**src/rtl/store_narrow_buffer.sv**
```systemverilog
// -----------------------------------------------------------------------------
// store_narrow_buffer
//
// Formats narrow (byte / half / word) stores from the MEM stage into
// word-aligned, lane-replicated memory writes with byte enables, and queues
// them in a small FIFO ahead of data memory.
//
// Ports
//   clk        : clock, all state updates on the rising edge
//   rst_n      : asynchronous active-low reset
//   in_valid   : store request present
//   in_ready   : buffer can accept a request (occupancy < DEPTH)
//   in_addr    : store byte address
//   in_data    : register value to store (low bits used for byte/half)
//   in_size    : 00 byte, 01 half, 10 word, 11 illegal
//   mem_valid  : head entry presented to memory (== !empty)
//   mem_ready  : memory accepts the head entry this cycle
//   mem_addr   : word address of head entry (bits [1:0] are 00)
//   mem_wdata  : lane-replicated write data of head entry
//   mem_be     : byte enables of head entry, bit i = byte lane i
//   align_err  : one-cycle pulse after a rejected (misaligned/illegal) request
//   empty      : buffer holds no entries
//
// DEPTH must be 2, 4 or 8 (power of two so the pointers wrap naturally).
// -----------------------------------------------------------------------------
module store_narrow_buffer #(
    parameter int DEPTH = 4
) (
    input  logic        clk,
    input  logic        rst_n,
    input  logic        in_valid,
    output logic        in_ready,
    input  logic [31:0] in_addr,
    input  logic [31:0] in_data,
    input  logic [1:0]  in_size,
    output logic        mem_valid,
    input  logic        mem_ready,
    output logic [31:0] mem_addr,
    output logic [31:0] mem_wdata,
    output logic [3:0]  mem_be,
    output logic        align_err,
    output logic        empty
);

    localparam int PW = $clog2(DEPTH);
    localparam int CW = PW + 1;

    logic [PW-1:0] wr_ptr_reg;
    logic [PW-1:0] rd_ptr_reg;
    logic [CW-1:0] count_reg;
    logic          align_err_reg;

    logic [31:0]   addr_mem  [DEPTH];
    logic [31:0]   wdata_mem [DEPTH];
    logic [3:0]    be_mem    [DEPTH];

    logic [31:0]   fmt_wdata;
    logic [3:0]    fmt_be;
    logic          fmt_bad;
    logic          accept;
    logic          enq;
    logic          deq;

    // Request formatting: replicate the narrow value into every lane so the
    // byte enables alone select where it lands in the word.
    always_comb begin
        fmt_wdata = in_data;
        fmt_be    = 4'b0000;
        fmt_bad   = 1'b0;
        case (in_size)
            2'b00: begin
                fmt_wdata = {4{in_data[7:0]}};
                fmt_be    = 4'b0001 << in_addr[1:0];
            end
            2'b01: begin
                fmt_wdata = {2{in_data[15:0]}};
                fmt_be    = in_addr[1] ? 4'b1100 : 4'b0011;
                fmt_bad   = in_addr[0];
            end
            2'b10: begin
                fmt_wdata = in_data;
                fmt_be    = 4'b1111;
                fmt_bad   = |in_addr[1:0];
            end
            default: begin
                fmt_bad   = 1'b1;
            end
        endcase
    end

    // No bypass when full: a dequeue in the same cycle does not open a slot
    // for the incoming request until the following cycle.
    assign in_ready = (count_reg < CW'(DEPTH));
    assign accept   = in_valid && in_ready;
    // Rejected requests are consumed (handshake completes) but never stored.
    assign enq      = accept && !fmt_bad;
    assign deq      = (count_reg != '0) && mem_ready;

    // Storage: one register set per entry, written only when the write
    // pointer selects it. Cleared on reset so mem_* read back as zero.
    generate
        for (genvar gi = 0; gi < DEPTH; gi++) begin : g_entry
            always_ff @(posedge clk or negedge rst_n) begin
                if (!rst_n) begin
                    addr_mem[gi]  <= '0;
                    wdata_mem[gi] <= '0;
                    be_mem[gi]    <= '0;
                end else if (enq && (wr_ptr_reg == PW'(gi))) begin
                    addr_mem[gi]  <= {in_addr[31:2], 2'b00};
                    wdata_mem[gi] <= fmt_wdata;
                    be_mem[gi]    <= fmt_be;
                end
            end
        end
    endgenerate

    always_ff @(posedge clk or negedge rst_n) begin
        if (!rst_n) begin
            wr_ptr_reg    <= '0;
            rd_ptr_reg    <= '0;
            count_reg     <= '0;
            align_err_reg <= 1'b0;
        end else begin
            if (enq) begin
                wr_ptr_reg <= wr_ptr_reg + 1'b1;
            end
            if (deq) begin
                rd_ptr_reg <= rd_ptr_reg + 1'b1;
            end
            case ({enq, deq})
                2'b10:   count_reg <= count_reg + 1'b1;
                2'b01:   count_reg <= count_reg - 1'b1;
                default: count_reg <= count_reg;
            endcase
            align_err_reg <= accept && fmt_bad;
        end
    end

    // Head entry outputs come straight from stored state; nothing from in_*
    // reaches mem_* without passing through a register.
    assign mem_addr  = addr_mem[rd_ptr_reg];
    assign mem_wdata = wdata_mem[rd_ptr_reg];
    assign mem_be    = be_mem[rd_ptr_reg];
    assign mem_valid = (count_reg != '0);
    assign empty     = (count_reg == '0);
    assign align_err = align_err_reg;

endmodule

```
**config.mk**
```make
export PLATFORM = asap7
export DESIGN_NAME = store_narrow_buffer
export DESIGN_NICKNAME = d
export VERILOG_FILES = /design/src/rtl/store_narrow_buffer.sv
export SDC_FILE = /design/constraint.sdc
export NUM_CORES = 1
export LEC_CHECK = 0
export BUFFER_PORTS_ARGS = -buffer_cell BUFx2_ASAP7_75t_R
export CORE_MARGIN = 1.5
export CORE_UTILIZATION = 33
export CORNER = BC
export DETAILED_ROUTE_END_ITERATION = 16
export PLACE_DENSITY_LB_ADDON = 0.15
export SLEW_MARGIN = 10
export SYNTH_ARGS = -nofsm -noshare
export SYNTH_HDL_FRONTEND = slang
export SYNTH_SLANG_ARGS = --single-unit
export TNS_END_PERCENT = 30
```
**constraint.sdc**
```tcl
# times in ps, capacitances in fF
create_clock -name clk -period 414 [get_ports clk]
set_input_delay 41.4 -clock clk [delete_from_list [all_inputs] [get_ports clk]]
set_output_delay 41.4 -clock clk [all_outputs]
set_load 2 [all_outputs]
```
### Word level (Yosys, flattened, before mapping)

Cells that the tools add are included.
Widths: inputs -> output; s select.

| operators by class | value |
|---|---|
| reduce and logical (&&, ||, !) cells | 15 |
| equal/unequal tests | 7 |
| add/subtract/negate cells | 4 |
| multiplexer cells | 14 |
| shift operators | 1 |
| magnitude comparators | 2 |
| bitwise gates (word level) | 1 |

Operators by type and width:

| kind | number |
|---|---|
| $bmux 32 s2 | 2 |
| $mux 32 | 4 |
| $pmux 32 s2 | 1 |
| $mux 4 | 3 |
| $pmux 4 s3 | 1 |
| $bmux 4 s2 | 1 |
| $eq 2x2->1 const B | 4 |
| $logic_and 1x1->1 | 8 |
| $eq 2x1->1 const B | 3 |
| $pmux 3 s2 | 1 |
| $add 2x1->2 const B | 2 |
| $logic_not 2->1 | 2 |
| $shl 1x2->4 const A | 1 |
| $add 3x1->3 const B | 1 |
| $ge 3x3->1 const B | 1 |
| $logic_not 3->1 | 1 |
| $lt 3x3->1 const B | 1 |
| $not 2->3 | 1 |
| $pmux 1 s3 | 1 |
| $reduce_bool 3->1 | 1 |
| $sub 3x1->3 const B | 1 |
| $reduce_bool 2->1 | 1 |
| $reduce_or 2->1 | 1 |
| $logic_not 1->1 | 1 |

| storage, ports and cells | value |
|---|---|
| output and inout port bits | 72 |
| logic and storage cells | 60 |
| bits of input ports | 70 |
| register bits | 272 |

### Longest topological paths before layout

Gate-level depths: netlist (run 1).

| depth | value |
|---|---|
| word-level depth | 6 |
| depth in mapped cells | 7 |
| depth with buffers taken out | 5 |

### Least setup slack after synthesis (run 1)

OpenSTA, ideal clock, no wires.

| timing path | value |
|---|---|
| path type | register to register |
| start point | register count_reg[2] |
| end point | register addr_mem[105] (netlist bit) |
| clock period less this slack | 203.2 ps |
| buffers on the path | 3 |
| setup time | 14.8 ps |
| data required time | 399.2 ps |
| cell stages (with the launch flop) | 8 |
| path slack | 210.8 ps |
| data arrival time | 188.4 ps |
| cells stage by stage | DFFASRHQNx1 > BUFx2 > AND4x1 > OA21x2 > BUFx2 > BUFx2 > AND2x2 > AO21x1 |

| between the ends | value |
|---|---|
| longest elaborated chain between the ends | 4 |

RTL lines:

| element | line | RTL |
|---|---|---|
| start, declared | 50 | `logic [CW-1:0] count_reg;` |
| start signal, assigned | 131 | `2'b10: count_reg <= count_reg + 1'b1;` |
| start signal, assigned | 132 | `2'b01: count_reg <= count_reg - 1'b1;` |
| start signal, assigned | 133 | `default: count_reg <= count_reg;` |
| $lt 3x3->1 | 93 | `assign in_ready = (count_reg < CW'(DEPTH));` |
| $logic_and 1x1->1 | 94 | `assign accept = in_valid && in_ready;` |
| $logic_and 1x1->1 | 96 | `assign enq = accept && !fmt_bad;` |
| $logic_and 1x1->1 | 108 | `end else if (enq && (wr_ptr_reg == PW'(gi))) begin` |
| end signal, assigned by index | 109 | `addr_mem[gi] <= {in_addr[31:2], 2'b00};` |
| end, declared | 53 | `logic [31:0] addr_mem [DEPTH];` |

Every way passes these cells.
A chain may end at the register's enable or synchronous reset.

### Worst setup path after layout (run 1)

| timing path | value |
|---|---|
| start point | register rd_ptr_reg[0] |
| end point | output mem_wdata[17] |

| between the ends | value |
|---|---|
| longest elaborated chain between the ends | 4 |

RTL lines:

| element | line | RTL |
|---|---|---|
| start, declared | 49 | `logic [PW-1:0] rd_ptr_reg;` |
| start signal, assigned | 128 | `rd_ptr_reg <= rd_ptr_reg + 1'b1;` |
| $not 2->3 (implied by the code) | 142 | `assign mem_wdata = wdata_mem[rd_ptr_reg];` |
| $bmux 32 s2 | 142 |  |
| $mux 32 (implied by the code) (2 in series) | 142 |  |
| end, declared | 39 | `output logic [31:0] mem_wdata,` |

Every way passes these cells. The select of a mux whose other input is x is not followed.

==> run summary, run 1 <==
The die covers 815.6 um^2. The placer's final routability congestion estimate is 0.5363. The logs give 648.3 um^2 for the area of the core and 142 for the I/O pin total. The run gives 21 as the hold-fix buffer count after cts. Register ranked first by flip-flop count: wdata_mem.

The power per standard cell area was 22,780 mW/mm^2; the number of global-route vias before repair was 13,900. The number of warnings issued by yosys was 1. In this run the static leakage power is 0.1144 uW. With fillers left out, the area of the finished cells amounts to 245.5 um^2. Summing all multi-input logic gate instances after layout gives 92.31 um^2. The register with the most flip-flops in the layout has 128 of them. The reported max-cap violation count was 0; the clock skew was 5.930 ps. In this run the core area contains 94 standard-cell rows.

Buffers added to address setup during post-CTS repair amount to 0. The logs give 0 ps for the setup TNS and 0.2712 for the worst-case headroom to the max-slew limit. Summed over all layers, the routed wires come to 5634 um.

The most instantiated flip-flop cell in the synthesis netlist was DFFASRHQNx1_ASAP7_75t_R. For the worst setup path, the data arrival time is 324 ps. Number of sinks handled by clock tree synthesis: 272. Traced cell by cell, the critical path runs through BUFx24 > NAND2x1 > OA211x2 > AO21x1 > BUFx2.

In this run the cell area of the synthesized design comes to 215.6 um^2. For this block, the initial DRC count from the detailed router was 321. The wire length of the first global-routing pass was 8361 um; the layout-stage area growth over the synthesis result was 13.88%. Grouping stages by cell kind, the critical path spends the most delay in flip-flops. The share of the clock period used by the worst path after layout came out at 0.8833. The overall fraction of global-route tracks in use is 0.08038. The synthesized design contains 272 register bits. The ratio of routed vias to standard cells came out at 7.138. The critical path required time is 373 ps. The fraction of registers with async set/reset is 1.000. In this run, CTS created clock tree buffers numbering 17. Count of vias placed by the detailed router: 15,630. The clock edge transition at the registers on the reported setup and hold paths works out to 15 ps. TritonCTS built the clock tree.

The tools report the endpoint kind of the worst setup timing path as a primary output. In the final layout, the registers with the most flip-flops are wdata_mem (128), addr_mem (120), be_mem (16). For this run, the top clock speed supported by timing is 2.734 GHz. The worst path in the final design needs a cycle of 365.7 ps, including I/O delays and setup.

The tools report the global-route congestion overflow total as 0. Area of placed instances: 237.2 um^2. The clock passes through at most 3 buffers. Once the clock tree was built, the resizer swapped 0 gates to a different size. After detailed routing, the average wire length per cell comes to 2.573 um. The final-report hold violation count is 0. The critical path start-end classification is reg -> out. Mean cell area of the mapped netlist: 0.1350 um^2.

The logs give 136 for the maximum number of pins on one net before global-route repair and 0.3326 for the starting density of the core. The maximum fanout count along the critical path is 115, and the number of nets in the layout is 2,015. The logs give 0 for the antenna cell count and 3393 um for the half-perimeter wire length of the detailed placement result. Clock latency on the worst-skew pair, taken at its later pin, is 66 ps. The run gives 0 as the post-detailed-route DRC marker count. The root buffer selected by CTS was BUFx8_ASAP7_75t_R.

The floorplan step set the die height to 28.56 um. The cell count after synthesis came out at 1,597. The proportion of layout cells with a drive suffix above 1 was 0.2805; the number of distinct library cells after synthesis was 32. The sequential standard cell area was 103.1 um^2. At the pin with the least slew margin, the transition time is 233.2 ps. The count of buffers added on input and output ports is 139. The run gives 10.10 mV as the maximum vdd drop. Setup violations remaining at the end of the flow were counted as 0. The flow ran to the end, and the final reports show no timing, DRC or antenna violations. The master of the slowest instance on the critical path is DFFASRHQNx1_ASAP7_75t_R. The tools report the residual antenna-violating net count after detailed routing as 0. Setup repair after global routing left no endpoint under its margin. The count of H-tree levels built during CTS came out at 1. Kind of start point of the critical path: a flop.

The count of TritonRoute iterations in the first routing pass was 3. The number of buffer and inverter instances along the worst setup path is 2. Final core utilization: 0.3787.

The largest single stage delay on the critical path is 60 ps. The final max-slew violation count is 0, and the fraction of the yosys area taken by sequential cells is 0.4783. Worst hold path class: in -> async. The number of filler instances in the final layout is 3,356, and the chip width is 28.56 um.
report_power, final:
| group | internal, uW | total, uW | switching, uW | leakage [uW] |
|---|---|---|---|---|
| logic | 1420 | 2830 | 1410 | 0.0764 |
| clock network | 417 | 781 | 364 | 0.00620 |
| registers | 1700 | 1980 | 282 | 0.0318 |
| total | 3530 | 5590 | 2060 | 0.114 |
routing by layer:
metal  vias to the layer above  global-route usage  wire length, um
M7                           -                   0                0
M6                           0                   0                0
M5                           0             0.01062              104
M4                          95             0.01413              404
M3                         768              0.1593             2678
M2                        9159              0.2078             2446
M1                        5610                   -                -
synth_stat cells (17+ instances only):
| cell type | number | area (um^2) |
|---|---|---|
| OA21x2_ASAP7_75t_R | 141 | 14.39 |
| AOI21x1_ASAP7_75t_R | 38 | 4.432 |
| NAND2x1_ASAP7_75t_R | 133 | 11.63 |
| OR3x1_ASAP7_75t_R | 51 | 4.461 |
| OAI21x1_ASAP7_75t_R | 17 | 1.983 |
| AO21x1_ASAP7_75t_R | 285 | 24.93 |
| NOR2x1_ASAP7_75t_R | 61 | 5.336 |
| AND3x1_ASAP7_75t_R | 50 | 4.374 |
| OA211x2_ASAP7_75t_R | 67 | 7.815 |
| BUFx2_ASAP7_75t_R | 106 | 7.727 |
| AND2x2_ASAP7_75t_R | 103 | 9.010 |
| INVx1_ASAP7_75t_R | 220 | 9.623 |
| DFFASRHQNx1_ASAP7_75t_R | 272 | 103.1 |
cell type report:
type,instances,share of cell area
Tap cell,236,0.02803
Multi-Input combinational cell,974,0.3760
Clock inverter,2,0.001722
Sequential cell,272,0.4200
Inverter,221,0.03949
Timing Repair Buffer,185,0.06057
Tie cell,274,0.04882
Clock buffer,26,0.02542
worst register-to-register path, delay by kind of cell (launching register included):
| family | cells | stage delay, ps |
|---|---|---|
| buffers and inverters | 2 | 115 |
| and+or+nand+nor | 1 | 50 |
| AOI/OAI and AO/OA | 1 | 52 |
| DFF | 1 | 59 |
kinds of logic after synthesis:
| group | count (synthesis) | share of synthesized area |
|---|---|---|
| other | 2 | 0.0004058 |
| buffers and inverters | 349 | 0.09340 |
| and+or+nand+nor | 404 | 0.1650 |
| AOI/OAI and AO/OA | 564 | 0.2584 |
| xor gates and xnor gates | 6 | 0.004531 |
| DFF | 272 | 0.4783 |
final timing paths:
path	end	depth (start not counted)	slack, ps	start
max	mem_wdata[17]	5	48	rd_ptr_reg[0]
min	addr_mem[27]	2	3	rst_n
max reg2reg	addr_mem[45]	4	132	wr_ptr_reg[1]
min reg2reg	wdata_mem[33]	1	39	wdata_mem[33]
max in group asynchronous	be_mem[7]	3	290	rst_n
min in group clk	addr_mem[82]	3	4	in_addr[18]
layout by cell type, fill, tap and decap left out, types with 5 or more instances in the layout:
| cell | n |
|---|---|
| AO21x1_ASAP7_75t_R | 285 |
| DFFASRHQNx1_ASAP7_75t_R | 272 |
| TIEHIx1_ASAP7_75t_R | 272 |
| INVx1_ASAP7_75t_R | 219 |
| BUFx2_ASAP7_75t_R | 164 |
| OA21x2_ASAP7_75t_R | 141 |
| NAND2x1_ASAP7_75t_R | 133 |
| AND2x2_ASAP7_75t_R | 103 |
| OA211x2_ASAP7_75t_R | 67 |
| NOR2x1_ASAP7_75t_R | 60 |
| OR3x1_ASAP7_75t_R | 51 |
| AND3x1_ASAP7_75t_R | 50 |
| AOI21x1_ASAP7_75t_R | 38 |
| OAI21x1_ASAP7_75t_R | 17 |
| BUFx16f_ASAP7_75t_R | 14 |
| BUFx3_ASAP7_75t_R | 12 |
| BUFx6f_ASAP7_75t_R | 11 |
| AO21x2_ASAP7_75t_R | 10 |
| BUFx8_ASAP7_75t_R | 7 |
| XNOR2x2_ASAP7_75t_R | 5 |
per-stage QoR:
| step | total power, uW | setup WS [ps] | instances | hold WS (ps) |
|---|---|---|---|---|
| 2_1_floorplan | 4277 | 210.8 | 1869 | 24.50 |
| 3_3_place_gp | 4823 | 136.1 | 2140 | 38.23 |
| 3_5_place_dp | 4831 | 134.8 | 2140 | 38.51 |
| 4_1_cts | 5617 | 87.78 | 2189 | 0.4517 |
| 5_1_grt | 5805 | 52.30 | 2190 | 0.2151 |
| 6_report | 5593 | 48.30 | 2190 | 2.753 |
No activity file was read; power rests on OpenSTA's default activity.
==> run 2: changes to the inputs <==
--- a/config.mk
+++ b/config.mk
@@ -10,7 +10,6 @@
 export CORE_UTILIZATION = 33
 export CORNER = BC
 export DETAILED_ROUTE_END_ITERATION = 16
-export PLACE_DENSITY_LB_ADDON = 0.15
 export SLEW_MARGIN = 10
 export SYNTH_ARGS = -nofsm -noshare
 export SYNTH_HDL_FRONTEND = slang
==> run 2 against run 1 <==
  * Via count increased by 0.17%
  * Clock skew increased by 0.34 ps
  * Highest routed layer unchanged
  * Worst hold slack worse by 0.21 ps
  * Sequential power about the same
  * Wire length fell by 4.4%
  * First-iteration DRC count increased by 17%
  * Fmax increased by 4.0%
  * Critical path depth rose by 1
  * Largest cell class unchanged
  * Combinational power about the same
  * Non-clock buffer count grew 11
==> run summary, run 2 (synthesis gave the netlist of run 1 again) <==
The worst-case headroom to the max-slew limit is 0.3080 (was 0.2712), and the I/O pin total is 142 (unchanged). The maximum number of pins on one net before global-route repair is 134 (was 136). The logs give 0 (unchanged) for the reported max-cap violation count and 16 (was 17) for the clock buffer count from CTS. The tools report the maximum vdd drop as 7.331 mV (was 10.10 mV). For the number of buffers on the longest clock path, the log shows 3 (unchanged). Antenna cell count: 0 (unchanged). The number of flip-flops under the largest register name was 128 (unchanged); the final-report hold violation count was 0 (unchanged). The arrival time of data at the critical path endpoint is 310 ps (was 324 ps). The layout-stage area growth over the synthesis result was 13.93% (was 13.88%); the wire length per cell after detailed routing was 2.448 um (was 2.573 um).

The residual antenna-violating net count after detailed routing was 0 (unchanged); the die footprint was 815.6 um^2 (unchanged). The tools report the setup TNS as 0 ps (unchanged). Leakage power of the design: 0.1144 uW (about the same). The count of placed standard cells including taps is 2,140 (unchanged). CP Cell Sequence: BUFx6f > BUFx16f > NAND2x1 > OA211x2 > AO21x1 > BUFx2 (was BUFx24 > NAND2x1 > OA211x2 > AO21x1 > BUFx2). The floorplan row count came out at 94 (unchanged). The logs give 0 (unchanged) for the post-detailed-route DRC marker count and 2.845 GHz (was 2.734 GHz) for the fmax. The power per standard cell area is 22,640 mW/mm^2 (was 22,780 mW/mm^2).

The clock edge transition at the registers on the reported setup and hold paths was 15 ps (about the same). The die extent in y is 28.56 um (unchanged), and the overall fraction of global-route tracks in use is 0.07673 (was 0.08038). For the final max-slew violation count, the log shows 0 (unchanged). Starting density of the core: 0.3326 (unchanged).

The share of the clock period used by the worst path after layout is 0.8492 (was 0.8833). The number of buffers inserted by port buffering is 139 (unchanged). Register ranked first by flip-flop count: wdata_mem (unchanged). The tools report the root buffer selected by CTS as BUFx8_ASAP7_75t_R (unchanged).

The run gives 13,850 (was 13,900) as the number of global-route vias before repair. The chip width came out at 28.56 um (unchanged). For the slack of the worst reg-to-reg path, the log shows 102 ps (was 132 ps). The run gives 648.3 um^2 (unchanged) as the area of the core. The transition time at the pin with the least slew margin was 221.5 ps (was 233.2 ps).

For the number of endpoints failing setup at the final stage, the log shows 0 (unchanged). The later-pin clock latency in the skew report was 66 ps (about the same). The hold slack was 2.547 ps (was 2.753 ps); the worst path setup slack after routing was 62.44 ps (was 48.30 ps). Kind of start point of the critical path: a flop (unchanged).

The logs give 5384 um (was 5634 um) for the final wirelength and 2,199 (was 2,190) for the number of standard cells in the final layout excluding fillers. The count of H-tree levels built during CTS is 1 (unchanged). The tools report the critical path required time as 373 ps (about the same). The critical path start-end classification was reg -> out (unchanged).

The post-placement worst setup slack came out at 127.3 ps (was 134.8 ps). Master of the slowest instance on the critical path: DFFASRHQNx1_ASAP7_75t_R (unchanged). The tools report the wire length of the first global-routing pass as 8055 um (was 8361 um). The family with the most delay on the worst path is buffers and inverters (was flip-flops). Setup repair after global routing left no endpoint under its margin. The worst hold path class is in -> reg (was in -> async). Clock skew: 6.265 ps (was 5.930 ps). The placer's final routability congestion estimate was 0.5245 (was 0.5363); the half-perimeter wire length of the detailed placement result was 3304 um (was 3393 um). The proportion of layout cells with a drive suffix above 1 was 0.2837 (was 0.2805). The number of sinks handled by clock tree synthesis was 272 (unchanged); the total of cells resized after clock tree synthesis was 0 (unchanged). The number of DRC markers in iteration 0 is 374 (was 321), and the ratio of routed vias to standard cells is 7.121 (was 7.138). The number of buffer and inverter instances along the worst setup path was 3 (was 2); the final critical delay including setup and external delays was 351.6 ps (was 365.7 ps). The number of nets in the layout was 2,025 (was 2,015). The worst stage delay on the critical path is 54 ps (was 60 ps). The most common library cell in the layout ignoring fill and taps was AO21x1_ASAP7_75t_R (unchanged). The run gives 3,188 (was 3,356) as the number of filler instances in the final layout. TritonCTS built the clock tree. Largest registers in the final layout: wdata_mem (128), addr_mem (120), be_mem (16) (unchanged). The tools report the count of TritonRoute iterations in the first routing pass as 4 (was 3).

Most frequent cells in the layout: AO21x1_ASAP7_75t_R (285), DFFASRHQNx1_ASAP7_75t_R (272), TIEHIx1_ASAP7_75t_R (272) (unchanged). The global-route congestion overflow total came out at 0 (unchanged). Endpoint kind of the worst setup timing path: a primary output (unchanged). The count of vias placed by the detailed router is 15,660 (was 15,630). The maximum fanout count along the critical path is 71 (was 115). The flow ran to the end, and the final reports show no timing, DRC or antenna violations.
-- run 2: cell count changes in the layout (fill, tap and decap cells not counted), sizes merged --
cell | previous run | this run
BUF | 211 | 220
CKINVDC | 1 | 0
INV | 222 | 223
-- run 2: report_power, final --
part	switching, uW	internal, uW
Sequential	277	1700
Combinational	1420	1410
Clock	352	403
Total	2050	3510
-- run 2: final timing paths --
check | from | to | cells past startpoint
max reg2reg | wr_ptr_reg[1] | wdata_mem[102] | 6
min reg2reg | wdata_mem[34] | wdata_mem[34] | 1
min | in_addr[7] | addr_mem[71] | 3
max | rd_ptr_reg[0] | mem_be[1] | 6
min in group asynchronous | rst_n | count_reg[1] | 4
max in group asynchronous | rst_n | addr_mem[122] | 4
-- run 2: per-layer routing --
layer	part of all wire	wire length (um)	track usage	up-vias
M5	0.024	128	0.01260	0
M6	0	0	0	0
M7	0	0	0	-
M2	0.39	2109	0.1833	9008
M1	-	-	-	5629
M4	0.098	525	0.02262	107
M3	0.49	2620	0.1555	914
-- run 2: metrics by stage --
step	power [uW]	cell area, um^2	utilization
after floorplan	4277	227.5	-
after global placement	4810	236.8	0.3653
after detailed placement	4831	236.8	0.3653
after CTS	5595	244.9	0.3778
after global routing	5771	245.6	0.3789
final	5561	245.6	0.3789
-- run 2: repair_timing --
action                                 CTS  global route
endpoints found under the hold margin   50             5
setup buffers                            0             0
hold buffers                            27             5
-- run 2: worst register-to-register path: stages, from the launching register on --
cell,delay [ps]
DFFASRHQNx1_ASAP7_75t_R,50
BUFx3_ASAP7_75t_R,42
AND4x1_ASAP7_75t_R,38
OA21x2_ASAP7_75t_R,48
BUFx6f_ASAP7_75t_R,33
AND2x2_ASAP7_75t_R,72
AO21x1_ASAP7_75t_R,12
-- run 2: area by class of cell --
class                           instances  area (um^2)  area share
Inverter                              221        9.696     0.03948
Clock inverter                          2       0.1458   0.0005936
Sequential cell                       272        103.1      0.4198
Multi-Input combinational cell        974        92.31      0.3758
Clock buffer                           24        6.036     0.02458
Timing Repair Buffer                  196        15.45     0.06292
Tie cell                              274        11.98     0.04880
Tap cell                              236        6.882     0.02802
==> run 3: changes to the inputs <==
==> constraint.sdc (replaced) <==
# times in ps, capacitances in fF
create_clock -name clk -period 310 [get_ports clk]
set_input_delay 31 -clock clk [delete_from_list [all_inputs] [get_ports clk]]
set_output_delay 31 -clock clk [all_outputs]
set_load 2 [all_outputs]
==> run 3 against run 2 <==
  * The run now ends with negative setup slack unresolved
  * Register-to-register slack got worse by 39 ps
  * Sequential power up 35%
  * Worst hold slack better by 0.49 ps
  * Critical endpoint is now mem_addr[23]
  * Largest power group unchanged
==> run summary, run 3 (synthesis gave the netlist of run 1 again) <==
The run gives 0 (unchanged) as the residual antenna-violating net count after detailed routing. The area of the core is 648.3 um^2 (unchanged). Maximum fanout count along the critical path: 100 (was 71). Count of TritonRoute iterations in the first routing pass: 4 (unchanged). The later-pin clock latency in the skew report is 66 ps (about the same).

The number of sinks handled by clock tree synthesis came out at 272 (unchanged). The clock buffer count from CTS was 17 (was 16). The worst path setup slack after routing was -3.328 ps (was 62.44 ps). The placer's final routability congestion estimate is 0.5416 (was 0.5245).

The proportion of layout cells with a drive suffix above 1 came out at 0.3046 (was 0.2837). CP Cell Sequence: BUFx10 > OA211x2 > AO21x1 > BUFx2 (was BUFx6f > BUFx16f > NAND2x1 > OA211x2 > AO21x1 > BUFx2). Register ranked first by flip-flop count: wdata_mem (unchanged). The tools report the kind of start point of the critical path as a flop (unchanged). The maximum number of pins on one net before global-route repair is 101 (was 134). The die extent in y was 28.56 um (unchanged).

Sequential standard cell area: 103.1 um^2 (unchanged). The depth of the most critical reg-to-reg path was 5 (was 6). The worst-case headroom to the max-slew limit came out at 0.3421 (was 0.3080).

The critical path start-end classification was reg -> out (unchanged). The final critical delay including setup and external delays is 313.3 ps. Based on the critical path, the design can be clocked at up to 3.192 GHz. The setup TNS is -27.11 ps (was 0 ps). The power per standard cell area was 29,760 mW/mm^2 (was 22,640 mW/mm^2); the number of buffers inserted by port buffering was 139 (unchanged). For the final max-slew violation count, the log shows 0 (unchanged). TritonCTS built the clock tree. The number of endpoints failing setup at the final stage is 12 (was 0), and the final-report hold violation count is 0 (unchanged).

The total chip power was 7452 uW (was 5561 uW); the clock edge transition at the registers on the reported setup and hold paths was 14 ps (was 15 ps). The global-route congestion overflow total was 0 (unchanged); the critical path required time was 279 ps (was 373 ps). The count of buffers added by post-CTS timing repair for setup is 0 (unchanged).

The most common library cell in the layout ignoring fill and taps is AO21x1_ASAP7_75t_R (unchanged). The antenna cell count came out at 0 (unchanged). The number of DRC markers in iteration 0 came out at 305 (was 374).

The clock skew was 6.196 ps (was 6.265 ps). The chip width was 28.56 um (unchanged). The run gives 3491 um (was 3304 um) as the half-perimeter wire length of the detailed placement result. The arrival time of data at the critical path endpoint came out at 282 ps (was 310 ps).

The worst hold path class is in -> reg (unchanged). Number of buffers on the longest clock path: 3 (unchanged). I/O pin total: 142 (unchanged). The transition time at the pin with the least slew margin is 210.5 ps (was 221.5 ps). The run gives 5551 um (was 5384 um) as the final wirelength.

The worst stage delay on the critical path was 51 ps (was 54 ps); the maximum vdd drop was 9.074 mV (was 7.331 mV). The wire length of the first global-routing pass was 8339 um (was 8055 um). The tools report the number of filler instances in the final layout as 3,251 (was 3,188). For the floorplan row count, the log shows 94 (unchanged).

Largest registers in the final layout: wdata_mem (128), addr_mem (120), be_mem (16) (unchanged). Endpoint kind of the worst setup timing path: a primary output (unchanged). Most frequent cells in the layout: AO21x1_ASAP7_75t_R (285), DFFASRHQNx1_ASAP7_75t_R (272), TIEHIx1_ASAP7_75t_R (272) (unchanged). Master of the slowest instance on the critical path: DFFASRHQNx1_ASAP7_75t_R (unchanged). Setup repair after global routing left no endpoint under its margin. The root buffer selected by CTS was BUFx8_ASAP7_75t_R (unchanged). The ratio of routed vias to standard cells was 7.074 (was 7.121).

The wire length per cell after detailed routing was 2.458 um (was 2.448 um); the die footprint was 815.6 um^2 (unchanged). The logs give 0.07950 (was 0.07673) for the overall fraction of global-route tracks in use and 92.31 um^2 (unchanged) for the area of the multi-input gates. The checks that failed: negative setup slack. The starting density of the core is 0.3326 (unchanged).

The run finished, with violations left. The share of the clock period used by the worst path after layout is 1.011. The run gives 2,085 (was 2,025) as the number of nets in the layout. The post-detailed-route DRC marker count was 0 (unchanged); the count of H-tree levels built during CTS was 1 (unchanged). The reported max-cap violation count is 0 (unchanged). The number of cells on the worst hold path works out to 4 (was 3). Number of flip-flops under the largest register name: 128 (unchanged). The layout-stage area growth over the synthesis result was 16.16% (was 13.93%); the leakage power of the design was 0.1181 uW (was 0.1144 uW). The count of vias placed by the detailed router was 15,970 (was 15,660); the number of global-route vias before repair was 14,430 (was 13,850).
run 3: area by class of cell:
cell class	instances	area share
Timing Repair Buffer	255	0.08082
Tap cell	236	0.02748
Clock buffer	24	0.02393
Multi-Input combinational cell	974	0.3686
Tie cell	274	0.04786
Sequential cell	272	0.4118
Clock inverter	2	0.0006987
Inverter	221	0.03884
run 3: timing repair:
action                                  in CTS  in global routing
hold endpoints to repair                   226                  0
resized for setup                            0                  4
endpoints found under the setup margin       0                 42
hold buffers                                78                  0
run 3: worst paths after layout:
check	from	end	slack [ps]
setup / recovery	rd_ptr_reg[0]	mem_addr[23]	-3
hold / removal	in_addr[22]	addr_mem[86]	3
hold reg to reg	wdata_mem[35]	wdata_mem[35]	38
setup reg to reg	count_reg[2]	wdata_mem[78]	63
min in group asynchronous	rst_n	wdata_mem[116]	8
max in group asynchronous	rst_n	wdata_mem[108]	225
run 3: routing by layer:
metal | up-vias | GRT usage | wire length, um | share of wire
M7 | - | 0 | 0 | 0
M6 | 0 | 0 | 0 | 0
M5 | 2 | 0.01178 | 123 | 0.022
M4 | 112 | 0.01833 | 529 | 0.095
M3 | 954 | 0.1620 | 2699 | 0.49
M2 | 9157 | 0.1950 | 2198 | 0.40
M1 | 5747 | - | - | -
run 3: critical path: cells and delay by family (launching register included):
| kind | cells | cell delay (ps) |
|---|---|---|
| compound gates | 2 | 63 |
| buf+inv | 2 | 47 |
| flops | 1 | 51 |
run 3: where the power goes:
| group | total, uW | internal (uW) | switching (uW) | leakage [uW] |
|---|---|---|---|---|
| combinational | 3800 | 1890 | 1910 | 0.0803 |
| clock | 1010 | 537 | 472 | 0.00597 |
| sequential | 2650 | 2270 | 379 | 0.0318 |
| total | 7450 | 4700 | 2760 | 0.118 |
run 3: metrics by stage:
step | instances | area (um^2) | util | worst slack, ps | hold WS (ps)
finish | 2258 | 250.4 | 0.3863 | -3.328 | 3.040
global route | 2258 | 250.4 | 0.3863 | 0.5672 | 0.5907
CTS | 2258 | 250.3 | 0.3862 | 3.301 | 0.004538
detailed placement | 2154 | 238.5 | 0.3679 | 72.70 | 38.57
global placement | 2154 | 238.5 | 0.3679 | 75.07 | 38.38
floorplan | 1869 | 227.5 | - | 106.8 | 14.10
